**config.mk**
```make
export PLATFORM = asap7
export DESIGN_NAME = byte_striping
export DESIGN_NICKNAME = d
export VERILOG_FILES = /design/src/rtl/byte_striping_pkg.sv /design/src/rtl/byte_striping.sv
export SDC_FILE = /design/constraint.sdc
export NUM_CORES = 1
export LEC_CHECK = 0
export BUFFER_PORTS_ARGS = -buffer_cell BUFx2_ASAP7_75t_R
export CAP_MARGIN = 0
export CORE_UTILIZATION = 32
export CORNER = BC
export CTS_CLUSTER_DIAMETER = 50
export DETAILED_ROUTE_END_ITERATION = 10
export PLACE_DENSITY = 0.54
export SLEW_MARGIN = 20
export SYNTH_ARGS = -nofsm -noshare
export SYNTH_HDL_FRONTEND = slang
export SYNTH_SLANG_ARGS = --single-unit
export TNS_END_PERCENT = 100
```
**constraint.sdc**
```tcl
# times in ps, capacitances in fF
create_clock -name clk -period 245 [get_ports clk]
set_input_delay 12.25 -clock clk [delete_from_list [all_inputs] [get_ports clk]]
set_output_delay 12.25 -clock clk [all_outputs]
set_load 10 [all_outputs]
```
**src/rtl/byte_striping_pkg.sv**
```systemverilog
// Shared definitions for the striping, recirculator and unstriping stages.
// Holds the lane count, the link state encoding and the default pad byte.
package byte_striping_pkg;

  localparam int NUM_LANES = 4;

  localparam logic [7:0] DEFAULT_PAD_BYTE = 8'h00;

  typedef enum logic {
    IDLE   = 1'b0,
    ACTIVE = 1'b1
  } stripeState_t;

endpackage

```
**src/rtl/byte_striping.sv**
```systemverilog
// Distributes a byte stream round-robin over four lanes, one group per four bytes.
// Latency: 1 cycle from the 4th byte to the lane valids. There is no backpressure; every valid byte is taken.
module byte_striping
  import byte_striping_pkg::*;
#(
  parameter int         IDLE_LIMIT = 4,
  parameter logic [7:0] PAD_BYTE   = DEFAULT_PAD_BYTE
) (
  input  logic       clk,
  input  logic       reset,
  input  logic [7:0] data_in,
  input  logic       valid_in,
  output logic [7:0] dataOut0,
  output logic [7:0] dataOut1,
  output logic [7:0] dataOut2,
  output logic [7:0] dataOut3,
  output logic       validOut0,
  output logic       validOut1,
  output logic       validOut2,
  output logic       validOut3,
  output logic       selector_IDLE
);

  localparam int IDLE_CNT_W = $clog2(IDLE_LIMIT + 1);

  stripeState_t          state;
  logic [1:0]            ptr;
  logic [IDLE_CNT_W-1:0] idleCnt;
  logic [7:0]            bufDat  [NUM_LANES];
  logic [7:0]            laneDat [NUM_LANES];
  logic [NUM_LANES-1:0]  laneVld;

  always_ff @(posedge clk) begin
    if (reset) begin
      state         <= IDLE;
      ptr           <= 2'd0;
      idleCnt       <= '0;
      laneVld       <= '0;
      selector_IDLE <= 1'b1;
      for (int i = 0; i < NUM_LANES; i++) begin
        bufDat[i]  <= 8'h00;
        laneDat[i] <= 8'h00;
      end
    end else begin
      laneVld <= '0;
      if (valid_in) begin
        bufDat[ptr]   <= data_in;
        ptr           <= ptr + 2'd1;
        idleCnt       <= '0;
        state         <= ACTIVE;
        selector_IDLE <= 1'b0;
        if (ptr == 2'd3) begin
          laneDat[0] <= bufDat[0];
          laneDat[1] <= bufDat[1];
          laneDat[2] <= bufDat[2];
          laneDat[3] <= data_in;
          laneVld    <= '1;
        end
      end else if (state == ACTIVE) begin
        if (idleCnt == IDLE_CNT_W'(IDLE_LIMIT - 1)) begin
          // Link went quiet: close out whatever partial group is buffered.
          state         <= IDLE;
          selector_IDLE <= 1'b1;
          idleCnt       <= '0;
          ptr           <= 2'd0;
          if (ptr != 2'd0) begin
            for (int i = 0; i < NUM_LANES; i++) begin
              if (i < int'(ptr)) begin
                laneDat[i] <= bufDat[i];
                laneVld[i] <= 1'b1;
              end else begin
                laneDat[i] <= PAD_BYTE;
              end
            end
          end
        end else if (idleCnt != IDLE_CNT_W'(IDLE_LIMIT)) begin
          idleCnt <= idleCnt + IDLE_CNT_W'(1);
        end
      end else begin
        idleCnt       <= '0;
        selector_IDLE <= 1'b1;
      end
    end
  end

  assign dataOut0  = laneDat[0];
  assign dataOut1  = laneDat[1];
  assign dataOut2  = laneDat[2];
  assign dataOut3  = laneDat[3];
  assign validOut0 = laneVld[0];
  assign validOut1 = laneVld[1];
  assign validOut2 = laneVld[2];
  assign validOut3 = laneVld[3];

endmodule

```
**asap7_excerpts/config.mk**
```make
# From asap7/config.mk (excerpt)
# A value set with ?= is a default, which the design's own settings replace.
export DONT_USE_CELLS          = *x1p*_ASAP7* *xp*_ASAP7*
export DONT_USE_CELLS          += SDF* ICG*
export IO_PLACER_H             ?= M4
export IO_PLACER_V             ?= M5
export MIN_ROUTING_LAYER       ?= M2
export MIN_CLK_ROUTING_LAYER   ?= M4
export MAX_ROUTING_LAYER       ?= M7
```
**asap7_excerpts/tech.lef**
```lef
# From asap7/lef/asap7_tech_1x_201209.lef (excerpt)
LAYER M1
  TYPE ROUTING ;
  DIRECTION VERTICAL ;
  PITCH 0.036 ;
  WIDTH 0.018 ;
END M1
LAYER M2
  TYPE ROUTING ;
  DIRECTION HORIZONTAL ;
  WIDTH 0.018 ;
  PITCH 0.045 0.036 ;
END M2
LAYER M3
  TYPE ROUTING ;
  DIRECTION VERTICAL ;
  PITCH 0.036 ;
  WIDTH 0.018 ;
END M3
LAYER M4
  TYPE ROUTING ;
  DIRECTION HORIZONTAL ;
  PITCH 0.048 ;
  WIDTH 0.024 ;
END M4
LAYER M5
  TYPE ROUTING ;
  DIRECTION VERTICAL ;
  PITCH 0.048 ;
  WIDTH 0.024 ;
END M5
LAYER M6
  TYPE ROUTING ;
  DIRECTION HORIZONTAL ;
  PITCH 0.064 ;
  WIDTH 0.032 ;
END M6
LAYER M7
  TYPE ROUTING ;
  DIRECTION VERTICAL ;
  PITCH 0.064 ;
  WIDTH 0.032 ;
  TYPE ROUTING ;
  DIRECTION VERTICAL ;
END M7
# From asap7/lef/asap7sc7p5t_28_R_1x_220121a.lef (excerpt)
SITE asap7sc7p5t
  CLASS CORE ;
  SIZE 0.054 BY 0.270 ;
END asap7sc7p5t
```
**asap7_excerpts/setRC.tcl**
```tcl
# From asap7/setRC.tcl (excerpt)
# kohm/um and fF/um, for estimates until the routed wires are extracted.
set_layer_rc -layer M2 -resistance 4.62311E-02 -capacitance 1.84542E-01
set_layer_rc -layer M3 -resistance 3.63251E-02 -capacitance 1.53955E-01
set_layer_rc -layer M4 -resistance 2.03083E-02 -capacitance 1.89434E-01
set_layer_rc -layer M5 -resistance 1.93005E-02 -capacitance 1.71593E-01
set_layer_rc -layer M6 -resistance 1.18619E-02 -capacitance 1.76146E-01
set_layer_rc -layer M7 -resistance 1.25311E-02 -capacitance 1.47030E-01
set_wire_rc -signal -resistance 3.23151E-02 -capacitance 1.73323E-01
set_wire_rc -clock -resistance 5.13971E-02 -capacitance 1.44549E-01
```
**asap7_excerpts/cells.lib**
```liberty
/* An excerpt, not the whole library; the values are those that the flow read. It holds, for a
   selection of cell families, the type with the most instances after synthesis of run 1. It also
   covers part of the worst setup path after synthesis of run 1. Delay tables are given for some
   arcs of that path, cut to the rows and columns near its slews and loads. Where several tables fit
   an arc's edges, the slowest sets its delay; tables that set no delay on this path are left out.
   Further tables are examples, with their first few index points only. Units and nominal
   conditions, the same in each file, are given once. Other cells, attributes and tables are
   omitted. */
/* asap7/lib/NLDM/asap7sc7p5t_AO_RVT_FF_nldm_211120.lib.gz */
library (asap7sc7p5t_AO_RVT_FF_nldm_211120) {
  delay_model : table_lookup;
  capacitive_load_unit (1,ff);
  leakage_power_unit : "1pW";
  time_unit : "1ps";
  voltage_unit : "1V";
  input_threshold_pct_fall : 50;
  input_threshold_pct_rise : 50;
  nom_temperature : 0;
  nom_voltage : 0.77;
  output_threshold_pct_fall : 50;
  output_threshold_pct_rise : 50;
  slew_lower_threshold_pct_fall : 10;
  slew_lower_threshold_pct_rise : 10;
  slew_upper_threshold_pct_fall : 90;
  slew_upper_threshold_pct_rise : 90;
  operating_conditions (PVT_0P77V_0C) {
    process : 1;
    temperature : 0;
    voltage : 0.77;
  }
  cell (AO21x1_ASAP7_75t_R) {
    area : 0.08748;
    leakage_power () {
      value : 82.0151;
    }
    pin (Y) {
      direction : output;
      function : "(A1 * A2) + (B)";
      max_capacitance : 46.08;
    }
    pin (A1) {
      direction : input;
      capacitance : 0.620008;
    }
    pin (A2) {
      direction : input;
      capacitance : 0.634173;
    }
    pin (B) {
      direction : input;
      capacitance : 0.634463;
    }
  }
}
/* asap7/lib/NLDM/asap7sc7p5t_INVBUF_RVT_FF_nldm_220122.lib.gz */
library (asap7sc7p5t_INVBUF_RVT_FF_nldm_211120) {
  lu_table_template (delay_template_7x7_x1) {
    variable_1 : input_net_transition;
    variable_2 : total_output_net_capacitance;
  }
  power_lut_template (power_template_7x7_x1) {
    variable_1 : input_transition_time;
    variable_2 : total_output_net_capacitance;
  }
  cell (BUFx6f_ASAP7_75t_R) {
    area : 0.1458;
    pin (Y) {
      direction : output;
      function : "A";
      max_capacitance : 184.32;
      timing () {
        related_pin : "A";
        timing_sense : positive_unate;
        timing_type : combinational;
        cell_fall (delay_template_7x7_x1) {
          index_1 ("5, 10");
          index_2 ("5.76, 11.52");
          values ( \
            "13.293, 16.0337", \
            "14.9841, 17.745" \
          );
        }
      }
    }
    pin (A) {
      direction : input;
      capacitance : 1.33316;
    }
  }
  cell (INVx1_ASAP7_75t_R) {
    area : 0.04374;
    leakage_power () {
      value : 32.6162;
    }
    pin (Y) {
      direction : output;
      function : "!A";
      max_capacitance : 46.08;
      internal_power () {
        related_pin : "A";
        rise_power (power_template_7x7_x1) {
          index_1 ("5, 10");
          index_2 ("0.72, 1.44, 2.88");
          values ( \
            "0.156114, 0.160783, 0.164614", \
            "0.150311, 0.153121, 0.155965" \
          );
        }
      }
    }
    pin (A) {
      direction : input;
      capacitance : 0.683716;
    }
  }
}
/* asap7/lib/NLDM/asap7sc7p5t_OA_RVT_FF_nldm_211120.lib.gz */
library (asap7sc7p5t_OA_RVT_FF_nldm_211120) {
  lu_table_template (delay_template_7x7_x1) {
    variable_1 : input_net_transition;
    variable_2 : total_output_net_capacitance;
  }
  cell (OA21x2_ASAP7_75t_R) {
    area : 0.10206;
    leakage_power () {
      value : 118.393;
    }
    pin (Y) {
      direction : output;
      function : "(A1 * B) + (A2 * B)";
      max_capacitance : 92.16;
    }
    pin (A1) {
      direction : input;
      capacitance : 0.618357;
    }
    pin (A2) {
      direction : input;
      capacitance : 0.64849;
    }
    pin (B) {
      direction : input;
      capacitance : 0.636321;
    }
  }
  cell (OAI22x1_ASAP7_75t_R) {
    area : 0.1458;
    pin (Y) {
      direction : output;
      function : "(!A1 * !A2) + (!B1 * !B2)";
      max_capacitance : 46.08;
      timing () {
        related_pin : "A2";
        timing_sense : negative_unate;
        timing_type : combinational;
        when : "(!A1 * B1 * !B2)";
        cell_rise (delay_template_7x7_x1) {
          index_1 ("10, 20");
          index_2 ("0.72, 1.44, 2.88");
          values ( \
            "8.87031, 10.8412, 14.685", \
            "11.1002, 13.6362, 17.8157" \
          );
        }
      }
    }
    pin (A1) {
      direction : input;
      capacitance : 1.19764;
    }
    pin (A2) {
      direction : input;
      capacitance : 1.33519;
    }
    pin (B1) {
      direction : input;
      capacitance : 1.10439;
    }
    pin (B2) {
      direction : input;
      capacitance : 1.24926;
    }
  }
}
/* asap7/lib/NLDM/asap7sc7p5t_SIMPLE_RVT_FF_nldm_211120.lib.gz */
library (asap7sc7p5t_SIMPLE_RVT_FF_nldm_250407) {
  lu_table_template (delay_template_7x7) {
    variable_1 : input_net_transition;
    variable_2 : total_output_net_capacitance;
  }
  cell (NOR2x1_ASAP7_75t_R) {
    area : 0.08748;
    pin (Y) {
      direction : output;
      function : "(!A * !B)";
      max_capacitance : 46.08;
      timing () {
        related_pin : "A";
        timing_sense : negative_unate;
        timing_type : combinational;
        cell_fall (delay_template_7x7) {
          index_1 ("20, 40");
          index_2 ("1.44, 2.88");
          values ( \
            "13.0528, 16.8839", \
            "16.8677, 21.8466" \
          );
        }
      }
    }
    pin (A) {
      direction : input;
      capacitance : 1.08944;
    }
    pin (B) {
      direction : input;
      capacitance : 1.10419;
    }
  }
  cell (OR4x1_ASAP7_75t_R) {
    area : 0.10206;
    cell_leakage_power : 68.2901;
    leakage_power () {
      value : 68.2901;
    }
    pin (Y) {
      direction : output;
      function : "(A) + (B) + (C) + (D)";
      max_capacitance : 46.08;
    }
    pin (A) {
      direction : input;
      capacitance : 0.65693;
    }
    pin (B) {
      direction : input;
      capacitance : 0.613645;
    }
    pin (C) {
      direction : input;
      capacitance : 0.612334;
    }
    pin (D) {
      direction : input;
      capacitance : 0.630443;
    }
  }
}
/* asap7/lib/NLDM/asap7sc7p5t_SEQ_RVT_FF_nldm_220123.lib */
library (asap7sc7p5t_SEQ_RVT_FF_nldm_220123) {
  lu_table_template (delay_template_7x7) {
    variable_1 : input_net_transition;
    variable_2 : total_output_net_capacitance;
  }
  power_lut_template (passive_power_template_7x1) {
    variable_1 : input_transition_time;
  }
  cell (DFFHQNx1_ASAP7_75t_R) {
    area : 0.2916;
    leakage_power () {
      value : 150.698;
    }
    pin (QN) {
      direction : output;
      function : "IQN";
      max_capacitance : 46.08;
      timing () {
        related_pin : "CLK";
        timing_sense : non_unate;
        timing_type : rising_edge;
        cell_rise (delay_template_7x7) {
          index_1 ("5, 10, 20");
          index_2 ("1.44, 2.88, 5.76");
          values ( \
            "37.0862, 42.5329, 51.6495", \
            "38.6193, 44.0722, 53.2093", \
            "41.225, 46.6707, 55.7888" \
          );
        }
      }
    }
    pin (CLK) {
      direction : input;
      capacitance : 0.52201;
      internal_power () {
        when : "(!D * !QN)";
        fall_power (passive_power_template_7x1) {
          index_1 ("5, 10, 20");
          values ( \
            "0.729938, 0.724046, 0.718802" \
          );
        }
      }
    }
    pin (D) {
      direction : input;
      capacitance : 0.62135;
    }
    ff (IQN,IQNN) {
      clocked_on : "CLK";
      next_state : "!D";
    }
  }
}
```
; ---- Word level (Yosys, flattened, before mapping)
; Memory sizes are Yosys's and may differ from the RTL's.
; Index checks and enable logic that the tools add are counted.
[totals]
regBits = 11
latch_bits = 0
mem_bits_rw = 64
rom_bits = 0
inputBits = 11
out_inout_bits = 37
elab_cells = 122
n_memories = 2
[memory_table]
columns = name, words, width, read_ports, rd_clocked_by_memory_dff, write_ports, line_no
row1 = bufDat, 4, 8, 3, 0, 4, byte_striping.sv:29  ; logic [7:0] bufDat [NUM_LANES];
row2 = laneDat, 4, 8, 4, 0, 4, byte_striping.sv:30  ; logic [7:0] laneDat [NUM_LANES];
[classes]
add_sub_neg = 2
mul = 0
div_mod_pow = 0
magnitude_cmp = 3
n_eq_ne = 4
n_shift = 0
n_mux = 85
bitwise = 13
reduce_logical = 7
[op_table]
columns = operator, n
row1 = $mux W8, 12
row2 = $mux W1, 64
row3 = $mux W3, 4
row4 = $or A1 B1 Y1, 11
row5 = $mux W2, 4
row6 = $reduce_or A8 Y1, 1
row7 = $reduce_bool A2 Y1, 3
row8 = $lt A1 B2 Y1 const A, 2
row9 = $mux W4, 1
row10 = $reduce_or A4 Y1, 1
row11 = $add A3 B1 Y3 const B, 1
row12 = $eq A3 B2 Y1 const B, 1
row13 = $ne A3 B2 Y1 const B, 1
row14 = $ne A3 B3 Y1 const B, 1
row15 = $add A2 B1 Y2 const B, 1
row16 = $eq A2 B2 Y1 const B, 1
row17 = $lt A2 B2 Y1 const A, 1
row18 = $not A1 Y1, 2
row19 = $reduce_and A2 Y1, 1
row20 = $reduce_or A2 Y1, 1

; ---- Depth between registers and ports, before layout
; Gate-level depths: netlist of run 1.
[logic_depth]
ltp_word = 10
mapped_depth = 7
depth_no_buf = 4

; ---- Worst setup path after synthesis of run 1
; OpenSTA, ideal clock, no wires.
[synth_path]
kind = reg-to-reg
start = register state
end = memory laneDat[1][5]
setup_time_ps = 13.4
arrival_time_ps = 153.3
required_time_ps = 231.6
setup_slack_ps = 78.3
path_stages_with_launch = 7
n_path_buf = 2
period_less_slack_ps = 166.7
cell_sequence = DFFHQNx1 -> NOR2x1 -> AO32x1 -> AO211x2 -> BUFx6f -> BUFx12f -> OAI22x1
[synth_rtl]
columns = item, line_no
row1 = from (decl), byte_striping.sv:26  ; stripeState_t state;
row2 = from (signal assigned), byte_striping.sv:35  ; state <= IDLE;
row3 = from (signal assigned), byte_striping.sv:50  ; state <= ACTIVE;
row4 = from (signal assigned), byte_striping.sv:62  ; state <= IDLE;
row5 = to (decl), byte_striping.sv:30

; ---- Cells and area after synthesis of run 1, for the excerpt's cell types
[synth_cell_usage]
columns = cell_type, n, total_area_um2
row1 = DFFHQNx1, 67, 19.537
row2 = INVx1, 46, 2.012
row3 = OA21x2, 18, 1.837
row4 = OAI22x1, 16, 2.333
row5 = OR4x1, 13, 1.327
row6 = AO21x1, 11, 0.962
row7 = BUFx6f, 9, 1.312
row8 = NOR2x1, 4, 0.350
row9 = other types (25), 87, 11.300
row10 = all cells, 271, 40.970

; ---- Slew, load and delay along the worst setup path after synthesis of run 1
; OpenSTA, ideal clock, no wires.
[synth_path_start]
kind = reg-to-reg
launch_clock_arrival_ps = 0.0
[synth_arcs]
columns = cell_type, arc, edge_in_out, in_slew_ps, load_fF, arc_delay_ps
row1 = DFFHQNx1, CLK -> QN, rise -> rise, 0.0, 4.56, 46.3
row2 = NOR2x1, A -> Y, rise -> fall, 35.3, 1.71, 16.8
row3 = AO32x1, A3 -> Y, fall -> fall, 18.9, 2.04, 29.3
row4 = AO211x2, A2 -> Y, fall -> fall, 14.9, 1.33, 18.9
row5 = BUFx6f, A -> Y, fall -> fall, 7.6, 10.60, 16.5
row6 = BUFx12f, A -> Y, fall -> fall, 12.4, 13.34, 16.8
row7 = OAI22x1, A2 -> Y, fall -> rise, 10.3, 0.62, 8.7
[synth_capture]
arrival_time_ps = 153.3
required_time_ps = 231.6
setup_slack_ps = 78.3

==> results of run 1 <==
-- how the worst max path moves through the flow --
| stage | to | slack (ps) | cells past startpoint |
|---|---|---|---|
| floorplan | laneDat[1][5] | 78 | 6 |
| global placement | bufDat[2][6] | 49 | 4 |
| detailed placement | bufDat[2][5] | 46 | 4 |
| CTS | bufDat[2][1] | 49 | 4 |
| global route | bufDat[2][1] | 40 | 4 |
| finish | bufDat[2][1] | 47 | 4 |
-- registers in the layout, summed over array words and instances, names as in the netlist --
register       cells
state              1
idleCnt            3
selector_IDLE      1
laneVld            4
ptr                2
bufDat            24
laneDat           32
-- cell type report --
class	count	area [sq um]	share of cell area
repair buffers	69	5.09	0.106
multi-input cells	135	16.8	0.351
inverters	49	2.23	0.0465
well taps	82	2.39	0.0498
clock inverters	5	0.525	0.0109
flip-flops and latches	67	19.5	0.407
clock buffers	11	1.39	0.0289
-- per-stage QoR --
| step | total power [mW] | area [sq um] | hold slack, ps |
|---|---|---|---|
| floorplan | 0.512 | 41.0 | 14.9 |
| global placement | 0.518 | 44.8 | 33.7 |
| detailed placement | 0.518 | 44.8 | 33.2 |
| finish | 0.841 | 48.0 | 4.28 |
| CTS | 0.847 | 48.0 | 3.46 |
| global route | 0.863 | 48.0 | 2.76 |
-- metal layers --
layer	part of all wire	GRT usage	vias up
M1	-	-	1052
M2	0.45	0.127	1338
M3	0.44	0.0990	116
M4	0.075	0.0226	29
M5	0.032	0.0176	0
M6	0	0	0
M7	0	0	-
-- logic make-up (layout without fill, tap and decap cells) --
kind of cell | after synthesis | in the layout | share of synthesized area
and+or+nand+nor | 40 | 40 | 0.107
buffers and inverters | 69 | 134 | 0.112
xor gates and xnor gates | 2 | 2 | 0.00783
DFF | 67 | 67 | 0.477
AOI/OAI and AO/OA | 93 | 93 | 0.296
-- cell usage in the layout (no fill, tap or decap) --
master and count:
OR3x1 3, AND3x1 1, AND2x2 2, OA21x2 18, INVx1 46, AO21x1 11, NAND2x1 2, NOR2x1 4
BUFx4 9, INVx6 3, AO32x1 9, XNOR2x2 1, OR2x2 2, AND2x4 1, OAI22x1 16, INVx2 1
NOR3x1 8, INVx4 1, AND4x1 3, DFFHQNx1 67, OR4x1 13, OA211x2 1, BUFx12 2, OA31x2 1
BUFx3 4, AOI21x1 10, BUFx2 65, XOR2x2 1, OR3x2 1, OAI21x1 16, AO31x2 1, AO211x2 10
INVx3 2, INVx5 1
-- worst max-delay path, cell delays in order, from the launching register on --
cell      delay, ps
DFFHQNx1         60
INVx1            23
OR4x1            71
OAI21x1          15
OA21x2           18
-- power groups by stage --
stage	combinational, mW	sequential [mW]	clock (mW)
6_report	0.0695	0.439	0.333
5_1_grt	0.0731	0.439	0.351
4_1_cts	0.0702	0.439	0.338
3_5_place_dp	0.0637	0.455	0
3_3_place_gp	0.0636	0.455	0
2_1_floorplan	0.0601	0.452	0
==> run metrics, run 1 <==
internal power=615 uW; Setup Crit Path Kind=reg2reg; Ports=48; top cells by count, synth=67 x DFFHQNx1, 46 x INVx1, 18 x OA21x2; M4 WL=56 um; syn_area_per_cell=0.151 sq um; pin count of the biggest net entering global routing=24; Area Overhead vs Synth=17.1%; share of layout cells above drive strength 1=0.378; Post-synth top flop=DFFHQNx1; 1st-iter DRT viols=78; worst hold path depth=3; cts repair resizes=0; DR WL/cell=1.78 um; Peak VDD IR=8.18 mV; chip height=13.3 um; warnings from Yosys=1; Via density=6.06; Nets=342; Final min period=198 ps; fillers=612; worst-skew pair later-pin latency=47 ps; Die Area=177 sq um; #FFs+latches synth=67; register share of total power=0.522; post-DP HPWL=528 um; most frequent cell after synthesis=DFFHQNx1; Seq/Total Area, Yosys=0.477; cts bufs inserted=9; # setup viols final=0; logic gate share of total power=0.083; Reg clk slew, reported paths=19 ps; CP endpoint kind=flop; Tightest Pin Transition=125 ps; Final TNS setup=0 ps; via count=2535; hold path endpoint=state; largest cells by area after synthesis=DFFHQNx1 48%, OAI22x1 5.7%, AO211x2 5.7%, INVx1 4.9%, OAI21x1 4.6%; area share of the largest cell type after synthesis=0.477; Post-CTS Setup Bufs=0; vias in the first global route=2447; Synth async-reset ratio=0; chip width=13.3 um; f_max=5040 MHz; all-layer global routing usage=0.0539; R2R cell count=4; M3 routed WL=331 um; clock sink count=67; Lkg Pwr=27.3 nW; cell taking the most area after synthesis=DFFHQNx1; H-tree Lvls=3; final core occ=0.384; Psw=226 uW; clock share of power=0.396; WP data arrival=238 ps; 1st-pass router iterations=2; # hold bufs at CTS=18; Distinct cells, synth=33; Finished Layout Cells=418; Worst Path Max Fanout=16; Hold Fails Final Rpt=0; crit path setup slack, layout=46.6 ps; CORE AREA=125 sq um; gr ovfl total=0; final wirelength=745 um; RSZ-0062 raised after global routing=no; Critical R2R Launch=ptr[0]; gpl congestion=0.513; R2R setup slack=47 ps; drt drc=0; CTS Root Cell=BUFx4; pwr dens=17500 mW/mm^2; R2R Path End=bufDat[2][1]; clk_skew=2.90 ps; Cell Area, Synth=41.0 sq um; Initial Util=0.328; Worst slew margin=0.609; CTS Buffer Depth=2; sw frac=0.269; cells after synthesis=271; TritonCTS clock tree=built; Placed Cells=384; IO buf count=47; Req. time, crit path=284 ps; Core Rows=41; maxcap violations=0; diode count=0; Max Slew Vio Count=0; worst setup path startpoint=ptr[0]; period utilization=0.810; Worst Hold Class=in2reg; Worst setup SP type=flop; status=finished, final reports clean; Antenna Nets Post-Route=0; Net Count, Synth=282; Post-Place Setup Slack=45.9 ps; first-pass GRT wire length=1.22 mm; wire length on M2=333 um; Hold Startpoint=valid_in
Power figures use the tool's default switching activity.
==> inputs of run 2 (changes only) <==
==> constraint.sdc (replaced) <==
# times in ps, capacitances in fF
create_clock -name clk -period 190 [get_ports clk]
set_input_delay 9.5 -clock clk [delete_from_list [all_inputs] [get_ports clk]]
set_output_delay 9.5 -clock clk [all_outputs]
set_load 10 [all_outputs]
==> run metrics, run 2 (same netlist as run 1, synthesis figures left out) <==
Final TNS setup=0 ps (unchanged); diode count=0 (unchanged); commonest non-fill, non-tap cell in the layout=DFFHQNx1 (unchanged); Top Registers=laneDat (32), bufDat (24), laneVld (4) (unchanged); Largest register FFs=32 (unchanged); R2R Path End=laneDat[1][0] (was bufDat[2][1]); Area Overhead vs Synth=20.4% (was 17.1%); cts bufs inserted=9 (unchanged); Worst setup SP type=flop (unchanged); Post-CTS Setup Bufs=0 (unchanged); Setup Crit Path Kind=reg2reg (unchanged); hold path endpoint=selector_IDLE (was state); pin count of the biggest net entering global routing=35 (was 24); f_max=5740 MHz (was 5040 MHz); Antenna Nets Post-Route=0 (unchanged); final wirelength=755 um (was 745 um); chip height=13.3 um (unchanged); gpl congestion=0.518 (was 0.513); M3 routed WL=333 um (was 331 um); R2R setup slack=16 ps (was 47 ps); most frequent cells in the layout=67 x DFFHQNx1, 66 x BUFx2, 46 x INVx1 (was 67 x DFFHQNx1, 65 x BUFx2, 46 x INVx1); TritonCTS clock tree=built (unchanged); H-tree Lvls=3 (unchanged); 1st-iter DRT viols=27 (was 78); first-pass GRT wire length=1.22 mm (about the same); worst-skew pair later-pin latency=46 ps (was 47 ps); period utilization=0.917 (was 0.810); CP endpoint kind=flop (unchanged); clk_skew=2.57 ps (was 2.90 ps); Max Slew Vio Count=0 (unchanged); Largest Register=laneDat (unchanged); fillers=619 (was 612); Peak VDD IR=7.70 mV (was 8.18 mV); Worst Hold Class=in2reg (unchanged); share of layout cells above drive strength 1=0.394 (was 0.378); Worst slew margin=0.764 (was 0.609); WP data arrival=209 ps (was 238 ps); Critical R2R Launch=ptr[1] (was ptr[0]); clock sink count=67 (unchanged); CTS Root Cell=BUFx4 (unchanged); wire length on M2=335 um (was 333 um); RSZ-0062 raised after global routing=no (unchanged); R2R cell count=5 (was 4); Reg clk slew, reported paths=17 ps (was 19 ps); Req. time, crit path=225 ps (was 284 ps); chip width=13.3 um (unchanged); pwr dens=23800 mW/mm^2 (was 17500 mW/mm^2); status=finished, final reports clean (unchanged); Hold Fails Final Rpt=0 (unchanged); Finished Layout Cells=427 (was 418); via count=2593 (was 2535); gr ovfl total=0 (unchanged); Final min period=174 ps (was 198 ps); Via density=6.07 (was 6.06); worst hold path depth=4 (was 3); IO buf count=47 (unchanged); Tightest Pin Transition=75.5 ps (was 125 ps); maxcap violations=0 (unchanged); Worst Path Max Fanout=10 (was 16); Lkg Pwr=28.9 nW (was 27.3 nW); drt drc=0 (unchanged); all-layer global routing usage=0.0540 (was 0.0539); Hold Startpoint=valid_in (unchanged); Initial Util=0.328 (unchanged); post-DP HPWL=542 um (was 528 um); Ports=48 (unchanged); CTS Buffer Depth=2 (unchanged); Placed Cells=393 (was 384); DR WL/cell=1.77 um (was 1.78 um); M4 WL=60 um (was 56 um); Die Area=177 sq um (unchanged); vias in the first global route=2409 (was 2447); Core Rows=41 (unchanged); Nets=351 (was 342); 1st-pass router iterations=3 (was 2); CORE AREA=125 sq um (unchanged); # setup viols final=0 (unchanged)
run 2: cell count changes in the layout (fill, tap and decap cells not counted), sizes merged:
cell	change
INV	-2
BUF	+11
run 2: through the flow:
step | setup WS, ps | util | area, sq um | hold WS [ps] | power [mW]
floorplan | 23.3 | - | 41.0 | 12.1 | 0.660
global placement | 19.7 | 0.366 | 45.7 | 30.5 | 0.673
detailed placement | 18.1 | 0.366 | 45.7 | 30.5 | 0.673
CTS | 16.8 | 0.395 | 49.3 | 1.59 | 1.18
global route | 9.30 | 0.395 | 49.3 | 1.20 | 1.20
finish | 15.7 | 0.395 | 49.3 | 2.61 | 1.17
run 2: worst max path at each step:
stage               startpoint  cells past startpoint       endpoint
global route            ptr[1]                      5  laneDat[1][2]
CTS                     ptr[1]                      5  laneDat[1][2]
finish                  ptr[1]                      5  laneDat[1][0]
floorplan                state                      6  laneDat[1][5]
detailed placement      ptr[1]                      5  laneDat[1][4]
global placement        ptr[1]                      5  laneDat[1][2]
run 2: final cells by class:
class                      count  area [sq um]  area share
timing repair buffer          78          5.99       0.121
sequential                    67          19.5       0.396
inverter                      49          2.23      0.0452
tap                           82          2.39      0.0485
multi-input combinational    135          16.8       0.341
clock inverter                 3         0.262     0.00532
clock buffer                  13          2.10      0.0426
run 2: critical path, cell delays in order (launching register included):
cell	delay [ps]
DFFHQNx1	61
INVx2	14
AO32x1	29
AO211x2	25
BUFx6f	20
OAI22x1	11
run 2: report_power, final:
group | leakage [nW] | switching (mW) | internal, mW
Combinational | 15.8 | 0.0540 | 0.0411
Sequential | 11.0 | 0.0156 | 0.550
Clock | 2.07 | 0.210 | 0.305
Total | 28.9 | 0.279 | 0.896
run 2: what timing repair did:
item                      4_1_cts  5_1_grt
hold endpoints to repair       35        0
gates resized for setup         0        0
hold buffers                   18        0
run 2: routing by layer:
metal | GRT usage | part of all wire
M4 | 0.0222 | 0.079
M6 | 0 | 0
M3 | 0.0948 | 0.44
M7 | 0 | 0
M2 | 0.130 | 0.44
M5 | 0.0199 | 0.034
==> inputs of run 3 (changes only) <==
--- a/config.mk
+++ b/config.mk
@@ -5,12 +5,14 @@
 export SDC_FILE = /design/constraint.sdc
 export NUM_CORES = 1
 export LEC_CHECK = 0
+export ABC_AREA = 1
 export BUFFER_PORTS_ARGS = -buffer_cell BUFx2_ASAP7_75t_R
 export CAP_MARGIN = 0
 export CORE_UTILIZATION = 32
 export CORNER = BC
 export CTS_CLUSTER_DIAMETER = 50
 export DETAILED_ROUTE_END_ITERATION = 10
+export HOLD_SLACK_MARGIN = 15.0
 export PLACE_DENSITY = 0.54
 export SLEW_MARGIN = 20
 export SYNTH_ARGS = -nofsm -noshare
==> run metrics, run 3 <==
status=finished, final reports clean (unchanged); CTS Buffer Depth=2 (unchanged); DR WL/cell=1.57 um (was 1.77 um); Peak VDD IR=8.45 mV (was 7.70 mV); cell family with most CP delay=simple AND/OR/NAND/NOR gates (was compound AO/OA/AOI/OAI gates); simple-gate share of the synthesized area=0.171 (was 0.107); cts repair resizes=0 (unchanged); Placed Cells=417 (was 393); pwr dens=22600 mW/mm^2 (was 23800 mW/mm^2); CTS Root Cell=BUFx4 (unchanged); cts bufs inserted=9 (unchanged); Synth async-reset ratio=0 (unchanged); post-synthesis compound-gate area fraction=0.229 (was 0.296); final wirelength=736 um (was 755 um); Post-synth top flop=DFFHQNx1 (unchanged); cell taking the most area after synthesis=DFFHQNx1 (unchanged); syn_area_per_cell=0.138 sq um (was 0.151 sq um); 1st-pass router iterations=4 (was 3); 1st-iter DRT viols=49 (was 27); drt drc=0 (unchanged); Ports=48 (unchanged); worst path bufs/invs=0 (was 2); Worst setup SP type=flop (unchanged); main combinational cell family by area after synthesis=compound AO/OA/AOI/OAI gates (unchanged); TritonCTS clock tree=built (unchanged); Tightest Pin Transition=82.6 ps (was 75.5 ps); vias in the first global route=2624 (was 2409); crit path cell chain=AND2x2 > NOR2x2 > NAND2x2 > NAND2x2 > OAI21x1 (was INVx2 > AO32x1 > AO211x2 > BUFx6f > OAI22x1); IO buf count=47 (unchanged); Via density=5.56 (was 6.07); Initial Util=0.330 (was 0.328); largest cells by area after synthesis=DFFHQNx1 49%, AO22x1 10%, INVx1 7.6%, NOR2x1 5.1%, OAI21x1 5.0% (was DFFHQNx1 48%, OAI22x1 5.7%, AO211x2 5.7%, INVx1 4.9%, OAI21x1 4.6%); f_max=5580 MHz (was 5740 MHz); Worst Path Max Fanout=17 (was 10); CP endpoint kind=flop (unchanged); via count=2614 (was 2593); Hold Fails Final Rpt=0 (unchanged); Max Slew Vio Count=0 (unchanged); top cells by count, synth=69 x INVx1, 67 x DFFHQNx1, 31 x AO22x1 (was 67 x DFFHQNx1, 46 x INVx1, 18 x OA21x2); all-layer global routing usage=0.0563 (was 0.0540); CORE AREA=120 sq um (was 125 sq um); XOR/XNOR Fraction of Synth Area=0 (was 0.00783); Cell Area, Synth=39.5 sq um (was 41.0 sq um); cells after synthesis=286 (was 271); WP data arrival=213 ps (was 209 ps); Top Registers=laneDat (32), bufDat (24), laneVld (4) (unchanged); chip width=13.1 um (was 13.3 um); Worst slew margin=0.742 (was 0.764); Largest Register=laneDat (unchanged); Core Rows=40 (was 41); fillers=621 (was 619); diode count=0 (unchanged); post-DP HPWL=529 um (was 542 um); share of layout cells above drive strength 1=0.333 (was 0.394); Distinct cells, synth=24 (was 33); Final min period=179 ps (was 174 ps); Worst Hold Class=in2reg (unchanged); maxcap violations=0 (unchanged); worst-skew pair later-pin latency=46 ps (about the same); period utilization=0.943 (was 0.917); R2R setup slack=11 ps (was 16 ps); clock sink count=67 (unchanged); Reg clk slew, reported paths=17 ps (about the same); area share of the largest cell type after synthesis=0.495 (was 0.477); clk_skew=1.99 ps (was 2.57 ps); Final TNS setup=0 ps (unchanged); # setup viols final=0 (unchanged); Lkg Pwr=28.8 nW (was 28.9 nW); Worst path most repeated cell=NAND2x2; Setup Crit Path Kind=reg2reg (unchanged); chip height=13.1 um (was 13.3 um); most frequent cells in the layout=85 x BUFx2, 69 x INVx1, 67 x DFFHQNx1 (was 67 x DFFHQNx1, 66 x BUFx2, 46 x INVx1); Net Count, Synth=297 (was 282); post-synthesis adder-cell area fraction=0 (unchanged); first-pass GRT wire length=1.20 mm (was 1.22 mm); Seq/Total Area, Yosys=0.495 (was 0.477); Req. time, crit path=224 ps (was 225 ps); #FFs+latches synth=67 (unchanged); Nets=396 (was 351); gr ovfl total=0 (unchanged); final core occ=0.418 (was 0.395); CP max-delay cell=DFFHQNx1 (unchanged); commonest non-fill, non-tap cell in the layout=BUFx2 (was DFFHQNx1); Largest register FFs=32 (unchanged); gpl congestion=0.533 (was 0.518); most frequent cell after synthesis=INVx1 (was DFFHQNx1); warnings from Yosys=1 (unchanged); Crit path largest cell delay=59 ps (was 61 ps); pin count of the biggest net entering global routing=18 (was 35); Finished Layout Cells=470 (was 427); H-tree Lvls=3 (unchanged); Antenna Nets Post-Route=0 (unchanged); Die Area=172 sq um (was 177 sq um); RSZ-0062 raised after global routing=no (unchanged); Area Overhead vs Synth=26.6% (was 20.4%)
-- run 3: logic make-up (layout without fill, tap and decap cells) --
group | count (synthesis) | in the layout
buffers and inverters | 79 | 183
flip-flops | 67 | 67
AO/OA/AOI/OAI | 72 | 72
AND/OR/NAND/NOR | 68 | 68
-- run 3: final timing paths --
| kind | startpoint | endpoint | cells after the start |
|---|---|---|---|
| setup / recovery | ptr[1] | laneDat[0][0] | 5 |
| hold / removal | data_in[5] | laneDat[3][5] | 5 |
| setup reg to reg | ptr[1] | laneDat[0][0] | 5 |
| hold reg to reg | bufDat[1][3] | laneDat[1][3] | 1 |
-- run 3: tightest hold or removal path, cell delays in order --
cell and delay (ps):
BUFx2 10, BUFx2 12, BUFx2 12, BUFx2 16, AO22x1 16
-- run 3: through the flow --
step                hold WS (ps)  setup slack, ps  total power, mW  cell area [sq um]
finish                      17.7             10.8             1.13               50.0
global placement            31.4             11.1            0.687               45.3
global route                16.8             4.97             1.16               50.0
CTS                         16.0             11.7             1.14               50.0
detailed placement          31.2             9.15            0.688               45.3
floorplan                   11.1             6.72            0.668               39.5
-- run 3: report_power, final --
group | switching [mW] | total [mW] | leakage [nW] | internal (mW)
Clock | 0.207 | 0.446 | 1.67 | 0.238
Combinational | 0.0764 | 0.124 | 16.2 | 0.0472
Sequential | 0.00857 | 0.560 | 10.9 | 0.552
Total | 0.292 | 1.13 | 28.8 | 0.837
-- run 3: metal layers --
metal | vias up | wire, um | global-route usage
M1 | 1112 | - | -
M2 | 1370 | 318 | 0.127
M3 | 98 | 340 | 0.106
M4 | 34 | 47 | 0.0201
M5 | 0 | 29 | 0.0232
M6 | 0 | 0 | 0
M7 | - | 0 | 0
-- run 3: what timing repair did --
action                    CTS  global route
hold endpoints to repair   39             0
hold buffers               37             0
setup buffers               0             0
-- run 3: cell type report --
type	instances	area, sq um	area share
flip-flops and latches	67	19.5	0.391
clock inverters	4	0.350	0.00700
well taps	80	2.33	0.0467
multi-input cells	140	15.8	0.316
inverters	72	3.22	0.0645
repair buffers	95	7.09	0.142
clock buffers	12	1.66	0.0332
